File: config.mk
export PLATFORM = asap7
export DESIGN_NAME = decision_stack
export DESIGN_NICKNAME = d
export VERILOG_FILES = /design/src/rtl/decision_stack_pkg.sv /design/src/rtl/decision_stack.sv
export SDC_FILE = /design/constraint.sdc
export NUM_CORES = 1
export LEC_CHECK = 0
export BUFFER_PORTS_ARGS = -buffer_cell BUFx2_ASAP7_75t_R
export CAP_MARGIN = 25
export CORE_MARGIN = 1
export CORE_UTILIZATION = 45
export CORNER = TC
export CTS_BUF_LIST = BUFx16f_ASAP7_75t_R
export DETAILED_ROUTE_END_ITERATION = 12
export PLACE_DENSITY = 0.63
export SETUP_SLACK_MARGIN = 30.0
export SYNTH_ARGS = -nofsm -noshare
export SYNTH_HDL_FRONTEND = slang
export SYNTH_SLANG_ARGS = --single-unit
File: constraint.sdc
# times in ps, capacitances in fF
create_clock -name clock -period 444 [get_ports clock]
set_input_delay 88.8 -clock clock [delete_from_list [all_inputs] [get_ports clock]]
set_output_delay 88.8 -clock clock [all_outputs]
set_load 1 [all_outputs]
File: src/rtl/decision_stack_pkg.sv
// Shared types for the SAT engine assignment trail.
// VAR_W derives from MAX_VARS_BITS, which normally comes from the system
// definitions; a local fallback keeps this slice self-contained.
`ifndef MAX_VARS_BITS
`define MAX_VARS_BITS 7
`endif

package decision_stack_pkg;

  localparam int STACK_VAR_W = `MAX_VARS_BITS;

  typedef enum logic {
    ASSIGN_DECIDE = 1'b0,
    ASSIGN_FORCED = 1'b1
  } assign_type_e;

  typedef struct packed {
    assign_type_e                 entry_type;
    logic                         val;
    logic [STACK_VAR_W-1:0]       var_idx;
  } trail_entry_t;

endpackage

File: src/rtl/decision_stack.sv
// decision_stack: LIFO assignment trail between decision/propagation (push)
// and the backtrack controller (pop). The top entry and empty/full are
// combinational from state. Push+pop on a non-empty stack replaces the top.
// Optional build macro STACK_ERR_FLAG_EN adds a sticky 'err' output that
// flags ignored operations (push-only while full, pop-only while empty).
// DEPTH must be >= 2.
module decision_stack
  import decision_stack_pkg::*;
#(
  parameter int VAR_W = STACK_VAR_W,
  parameter int DEPTH = 2**STACK_VAR_W
) (
  input  logic             clock,
  input  logic             reset,
  input  logic             push,
  input  logic             pop,
  input  logic             type_in,
  input  logic             val_in,
  input  logic [VAR_W-1:0] var_in,
  output logic [VAR_W-1:0] var_out,
  output logic             type_out,
  output logic             val_out,
  output logic             empty,
  output logic             full
`ifdef STACK_ERR_FLAG_EN
  ,
  output logic             err
`endif
);

  localparam int SP_W = $clog2(DEPTH + 1);
  localparam int AW   = (DEPTH > 1) ? $clog2(DEPTH) : 1;

  typedef struct packed {
    assign_type_e     entry_type;
    logic             val;
    logic [VAR_W-1:0] var_idx;
  } entry_t;

  entry_t          mem_q [DEPTH];
  logic [SP_W-1:0] sp_q, sp_d;
  logic            wr_en;
  logic [AW-1:0]   wr_addr;
  logic [AW-1:0]   rd_addr;
  logic            empty_w, full_w;
  entry_t          wr_entry;
  entry_t          top_entry;

  assign empty_w = (sp_q == '0);
  assign full_w  = (sp_q == SP_W'(DEPTH));
  assign rd_addr = AW'(sp_q - SP_W'(1));

  assign wr_entry.entry_type = assign_type_e'(type_in);
  assign wr_entry.val        = val_in;
  assign wr_entry.var_idx    = var_in;

  // Next stack pointer and write port from the push/pop combination.
  always_comb begin
    // NOTE: every output of a combinational block gets a default first so no latch is inferred.
    sp_d    = sp_q;
    wr_en   = 1'b0;
    wr_addr = AW'(sp_q);
    case ({push, pop})
      2'b10: begin
        if (!full_w) begin
          wr_en = 1'b1;
          sp_d  = sp_q + SP_W'(1);
        end
      end
      2'b01: begin
        if (!empty_w) sp_d = sp_q - SP_W'(1);
      end
      2'b11: begin
        wr_en = 1'b1;
        if (empty_w) begin
          sp_d = sp_q + SP_W'(1);
        end else begin
          wr_addr = rd_addr;
        end
      end
      default: ;
    endcase
  end

  // Stack pointer: the only state cleared by reset.
  always_ff @(posedge clock or posedge reset) begin
    // NOTE: sequential state is updated with non-blocking assignments only.
    if (reset) sp_q <= '0;
    else       sp_q <= sp_d;
  end

  // Entry storage.
  // NOTE: the array is deliberately not reset; sp alone defines which entries are valid.
  always_ff @(posedge clock) begin
    if (wr_en) mem_q[wr_addr] <= wr_entry;
  end

  // Top-of-stack view; all zero when the stack is empty.
  always_comb begin
    top_entry = '0;
    if (!empty_w) top_entry = mem_q[rd_addr];
  end

  assign var_out  = top_entry.var_idx;
  assign type_out = top_entry.entry_type;
  assign val_out  = top_entry.val;
  assign empty    = empty_w;
  assign full     = full_w;

`ifdef STACK_ERR_FLAG_EN
  logic err_q;

  // Sticky flag for ignored operations; cleared only by reset.
  always_ff @(posedge clock or posedge reset) begin
    if (reset) begin
      err_q <= 1'b0;
    end else if ((push && !pop && full_w) || (pop && !push && empty_w)) begin
      err_q <= 1'b1;
    end
  end

  assign err = err_q;
`endif

endmodule

==> out/qor.csv, run 1 <==
stage,metric,value,unit
status,status,"complete, but fails checks",
status,violations,setup timing,
routing,postRouteAntennaNets,0,
critical_path,worstSetupPathType,flop to primary output,
die,start_util,0.453,
routing,routed_wl,19.8,mm
routing,drc,0,
critical_path,r2r_start,sp_q[1]$_DFFE_PP0P_,
clocking,cts.htree.levels,2,
global_route,overflow,0,
global_route,grt.total_usage,0.118,
clocking,root_buffer,BUFx16f,
sta,max_slew_margin,0.284,
critical_path,critPathCaptureType,primary output,
critical_path,worstReg2RegEnd,mem_q[126][3]$_DFFE_PP_,
hold_path,hold_class,input port to async pin,
synthesis,async_reset_ff_frac,0.00690,
flow_run,drv_cap,0,
sta,drv_slew,0,
die,ioPinCount,24,
critical_path,arrival,523,ps
synthesis,synth_ff_type,DFFHQNx1,
placed_design,post-dp-hpwl,12.3,mm
sta,finalSetupViolCount,1160,
pwr,power_leakage,795,nW
placed_design,place_congestion,0.597,
clocking,cts_buffers,61,
sta,hold_slack,22.1,ps
routing,vias,52100,
synthesis,synth_seq_cells,1160,
sta,fin_ws,-168,ps
die,die_w,43.3,um
sta,hold_violations,0,
pwr,power_density,18900,nW/um2
sta,period_share,1.38,
clocking,insertion_delay,96,ps
placed_design,portBuffers,23,
critical_path,start_kind,flop,
die,die_y,43.3,um
sta,worst_pin_slew,229,ps
critical_path,worst-r2r-cell-count,16,
placed_design,pre_cts_ws,-66.3,ps
finish,fin_util,0.489,
global_route,grt_pass1_vias,42900,
critical_path,crit_fanout,6,
finish,fillers,7912,
finish,diodes,0,
clocking,cts_tree,built,
die,rows,152,
pwr,p_total,15.6,mW
critical_path,crit_end,val_out,
sta,max_freq,1630,MHz
clocking,numClockSinks,1160,
synthesis,yosysSeqAreaShare,0.442,
sta,fin_skew,13.5,ps
global_route,grt_pass1_wl,27.3,mm
critical_path,crit_start,sp_q[1]$_DFFE_PP0P_,
routing,wl_per_cell,3.29,um
routing,dr.pass1.iters,4,
synthesis,syn_inst,5541,
clocking,clk_pin_slew_worst_paths,18,ps
critical_path,cp.required,355,ps
synthesis,synth_area,767,um2
critical_path,r2r_slack,-49,ps
sta,min_period,612,ps
finish,final_nets,5608,
synthesis,synth_cell_types,41,
finish,drive_above_1_share,0.281,
global_route,grt_max_degree,80,
clocking,clk_path_buf_depth,3,
finish,syn_to_final_growth,7.93,%
synthesis,yosys_warnings,1,
die,coreArea,1690,um2
die,dieArea,1870,um2
synthesis,avgSynthCellArea,0.139,um2
routing,viasPerCell,8.65,
routing,drtIter0Drc,1410,
pwr,vdd_ir_drop_max,7.50,mV
sta,rsz0062_at_grt,true,
-- flip-flops by register name, summed over array words and instances (netlist names) --
name,flops
sp_q,8
mem_q,1152
-- power by group --
part / total (mW) / internal [mW] / switching, mW
Combinational: 7.30 / 3.95 / 3.35
Sequential: 6.12 / 5.29 / 0.821
Clock: 2.21 / 1.08 / 1.14
Total: 15.6 / 10.3 / 5.31
-- layout make-up --
type	count	area, um2	area share
multi-input cells	3896	392	0.473
flip-flops and latches	1160	339	0.409
repair buffers	453	59.4	0.0718
clock buffers	67	21.5	0.0259
well taps	381	11.1	0.0134
clock inverters	47	4.05	0.00489
inverters	15	0.773	0.000933
tie cells	8	0.350	0.000422
-- worst min-delay path by stage --
stage	depth (start not counted)	from	slack, ps	endpoint
final	2	reset	22	sp_q[0]$_DFFE_PP0P_
after global routing	2	reset	15	sp_q[6]$_DFFE_PP0P_
after CTS	2	reset	7	sp_q[7]$_DFFE_PP0P_
after detailed placement	1	mem_q[9][7]$_DFFE_PP_	51	mem_q[9][7]$_DFFE_PP_
after global placement	1	mem_q[9][7]$_DFFE_PP_	51	mem_q[9][7]$_DFFE_PP_
after floorplan	1	mem_q[13][7]$_DFFE_PP_	50	mem_q[13][7]$_DFFE_PP_
-- critical path, stage by stage (launching register included) --
cell and delay [ps]:
DFFASRHQNx1 72, BUFx3 33, BUFx6f 21, NAND3x2 12, XNOR2x2 50, BUFx6f 26, AO21x1 23, AO221x1 30
OA21x2 28, AO32x1 38, AO22x2 30, AOI211x1 29, BUFx3 28
-- cells in the final DEF, fill, tap and decap left out, drive strengths merged, types with 14 or more instances in the layout --
cell type and instances:
DFFHQN 1152, INV 59, AO21 1595, OR3 32
AO33 15, NOR2 1226, NAND2 29, AND2 451
XNOR2 22, BUF 520, OA222 133, OA22 162
AND3 49, AO222 14, AO22 25, AO221 76
-- layer usage --
layer | vias to the layer above | track usage | wire length [um]
M7 | - | 0 | 0
M6 | 0 | 0 | 0
M2 | 29400 | 0.298 | 8070
M5 | 0 | 0.0146 | 325
M1 | 19300 | - | -
M4 | 239 | 0.0310 | 2080
M3 | 3153 | 0.233 | 9370
-- through the flow --
step                      cells  instance area, um2  TNS, ps
after floorplan            5548                 769        0
after global placement     5737                 767    -6944
after detailed placement   5737                 767    -8662
after CTS                  5919                 808   -16977
after global routing       6027                 828   -40960
final                      6027                 828   -35473
-- cells by family (layout without fill, tap and decap cells) --
| logic type | count (synthesis) | after routing | share of synthesized area |
|---|---|---|---|
| flops | 1160 | 1160 | 0.442 |
| other cells | 1 | 8 | 0.0000570 |
| simple gates | 1780 | 1800 | 0.215 |
| compound gates | 2070 | 2070 | 0.277 |
| xor+xnor | 25 | 26 | 0.00526 |
| buf+inv | 505 | 582 | 0.0614 |
-- timing repair --
item / CTS / global route
pin swaps: 101 / 75
setup buffers: 53 / 65
endpoints found under the setup margin: 1163 / 1163
endpoints found under the hold margin: 0 / 0
cloned: 15 / 43
gates resized for setup: 161 / 184
hold buffers: 0 / 0
-- cell usage after synthesis (all sizes together) (13+ instances only) --
| library cell | n | area, um2 |
|---|---|---|
| AO21 | 1595 | 140 |
| NOR2 | 1215 | 109 |
| DFFHQN | 1152 | 336 |
| BUF | 490 | 46.5 |
| AND2 | 442 | 43.8 |
| OA22 | 162 | 23.6 |
| OA222 | 133 | 23.3 |
| AO221 | 76 | 11.1 |
| AND3 | 49 | 4.40 |
| OR3 | 32 | 2.80 |
| NAND2 | 29 | 3.18 |
| AO22 | 25 | 3.28 |
| XNOR2 | 21 | 3.40 |
| AO33 | 15 | 2.19 |
| INV | 15 | 0.656 |
| AO222 | 14 | 2.45 |
| OA21 | 13 | 1.33 |
Note: power is estimated with default switching activity, not from simulation.
==> run 2: changes to the inputs <==
--- a/config.mk
+++ b/config.mk
@@ -12,7 +12,7 @@
 export CORNER = TC
 export CTS_BUF_LIST = BUFx16f_ASAP7_75t_R
 export DETAILED_ROUTE_END_ITERATION = 12
-export PLACE_DENSITY = 0.63
+export PLACE_DENSITY = 0.76
 export SETUP_SLACK_MARGIN = 30.0
 export SYNTH_ARGS = -nofsm -noshare
 export SYNTH_HDL_FRONTEND = slang
==> run 2 against run 1 <==
Against the previous run:
- the flow finishes with violations (slew limit, setup timing)
- critical endpoint unchanged
- sequential share of layout area decreased by 0.25 points
- largest cell class unchanged
- hold slack got worse by 6.4 ps
- fmax decreased by 1.3%
- via count increased by 2.1%
- critical path depth decreased by 1
==> out/qor.csv, run 2 (synthesis results as in run 1) <==
stage,metric,value,unit
sta,period_share,1.40,
critical_path,crit_fanout,42,
placed_design,portBuffers,23,
sta,hold_violations,0,
routing,wl_m2,6.75,mm
routing,wl_per_cell,3.18,um
critical_path,cp.required,355,ps
finish,regArea,339,um2
critical_path,arrival,531,ps
die,die_w,43.3,um
sta,fin_skew,12.0,ps
sta,fin_ws,-176,ps
finish,diodes,0,
routing,vias,53200,
finish,final_cell_mix,"AO21x1, DFFHQNx1, NOR2x1, AND2x2, BUFx6f",
placed_design,place_congestion,0.619,
sta,finalSetupViolCount,583,
die,die_y,43.3,um
flow_run,drv_cap,0,
die,dieArea,1870,um2
finish,reg_top3,"mem_q x1152, sp_q x8",
finish,post-route-cell-area,833,um2
placed_design,dp_cells,5798,
die,coreArea,1690,um2
sta,rsz0062_at_grt,true,
critical_path,r2r_slack,-18,ps
sta,min_period,620,ps
routing,top_layer_used,M6,
clocking,insertion_delay,93,ps
critical_path,worstSetupPathType,flop to primary output,
clocking,cts_buffers,59,
sta,worst_pin_slew,335,ps
pwr,vdd_ir_drop_max,6.92,mV
pwr,power_density,18900,nW/um2
routing,viasPerCell,8.78,
routing,dr.pass1.iters,5,
clocking,clk_path_buf_depth,3,
finish,syn_to_final_growth,8.59,%
placed_design,post_dp_cell_area,775,um2
finish,multi_input_area,392,um2
finish,final_nets,5648,
die,start_util,0.453,
critical_path,start_kind,flop,
status,status,"complete, but fails checks",
critical_path,critPathCaptureType,primary output,
clocking,root_buffer,BUFx16f,
global_route,grt_max_degree,97,
placed_design,post-dp-hpwl,12.0,mm
routing,wl_m4,2.93,mm
pwr,power_leakage,807,nW
routing,wl_m3,9.16,mm
die,rows,152,
clocking,cts.htree.levels,2,
clocking,numClockSinks,1160,
finish,fillers,7410,
clocking,cts_tree,built,
routing,routed_wl,19.3,mm
global_route,grt_pass1_vias,44800,
sta,drv_slew,14,
status,violations,"slew limit, setup timing",
finish,fin_cells,6061,
global_route,overflow,0,
die,ioPinCount,24,
finish,top_register,mem_q,
clocking,clk_pin_slew_worst_paths,19,ps
routing,drtIter0Drc,1684,
global_route,grt.total_usage,0.113,
routing,postRouteAntennaNets,0,
finish,largest_reg_flops,1152,
finish,final_common_cell,AO21x1,
sta,max_freq,1610,MHz
hold_path,hold_class,input port to async pin,
routing,drc,0,
sta,max_slew_margin,-0.0463,
global_route,grt_pass1_wl,26.6,mm
finish,drive_above_1_share,0.279,
-- run 2: changes by cell type in the layout (fill, tap and decap cells not counted), sizes merged --
cell   change
XNOR2      -1
INV       -12
AND2      +29
NOR2      -11
BUF       +29
-- run 2: timing repair --
action / CTS / global route
setup buffers: 24 / 58
resized for setup: 164 / 135
gates cloned: 12 / 63
hold buffers: 0 / 0
endpoints found under the setup margin: 1163 / 1163
pin swaps: 84 / 59
-- run 2: final cells by class --
type,instances,area share
Multi-Input combinational cell,3913,0.470
Sequential cell,1160,0.407
Timing Repair Buffer,478,0.0771
Clock buffer,71,0.0273
Tap cell,381,0.0133
Clock inverter,35,0.00387
Inverter,15,0.000927
Tie cell,8,0.000420
-- run 2: worst max-delay path, stage by stage, from the launching register on --
cell and delay, ps:
DFFASRHQNx1 66, BUFx6f 32, AND3x2 28, BUFx3 24, BUFx12f 20, AND2x4 40, OA222x2 32, OR3x1 38
AO32x1 35, AO22x2 31, AOI211x1 30, BUFx3 28
-- run 2: power by group --
group	internal, mW	switching [mW]
clock network	1.13	1.12
registers	5.29	0.827
logic	4.02	3.39
total	10.4	5.33
-- run 2: routing by layer --
metal | global-route usage | up-vias
M7 | 0 | -
M1 | - | 19400
M6 | 0 | 0
M3 | 0.230 | 4253
M2 | 0.273 | 29200
M4 | 0.0304 | 310
M5 | 0.0153 | 6
-- run 2: final timing paths --
path	cells past startpoint	to	from
worst max register to register	16	mem_q[36][0]$_DFFE_PP_	sp_q[0]$_DFFE_PP0P_
max in group asynchronous	2	sp_q[0]$_DFFE_PP0P_	reset
worst max-delay path	11	val_out	sp_q[1]$_DFFE_PP0P_
worst min register to register	1	mem_q[13][7]$_DFFE_PP_	mem_q[13][7]$_DFFE_PP_
min in group clock	2	mem_q[70][8]$_DFFE_PP_	type_in
worst min-delay path	2	sp_q[7]$_DFFE_PP0P_	reset
-- run 2: through the flow --
step | utilization | setup TNS (ps) | setup slack [ps] | total power, mW | hold slack [ps]
after floorplan | - | 0 | 17.4 | 11.5 | 49.5
after global placement | 0.458 | -806 | -55.0 | 12.9 | 51.1
after detailed placement | 0.458 | -813 | -56.0 | 12.9 | 51.5
after CTS | 0.480 | -1307 | -148 | 15.3 | 6.18
after global routing | 0.492 | -7715 | -175 | 16.1 | 8.53
final | 0.492 | -4089 | -176 | 15.8 | 15.7
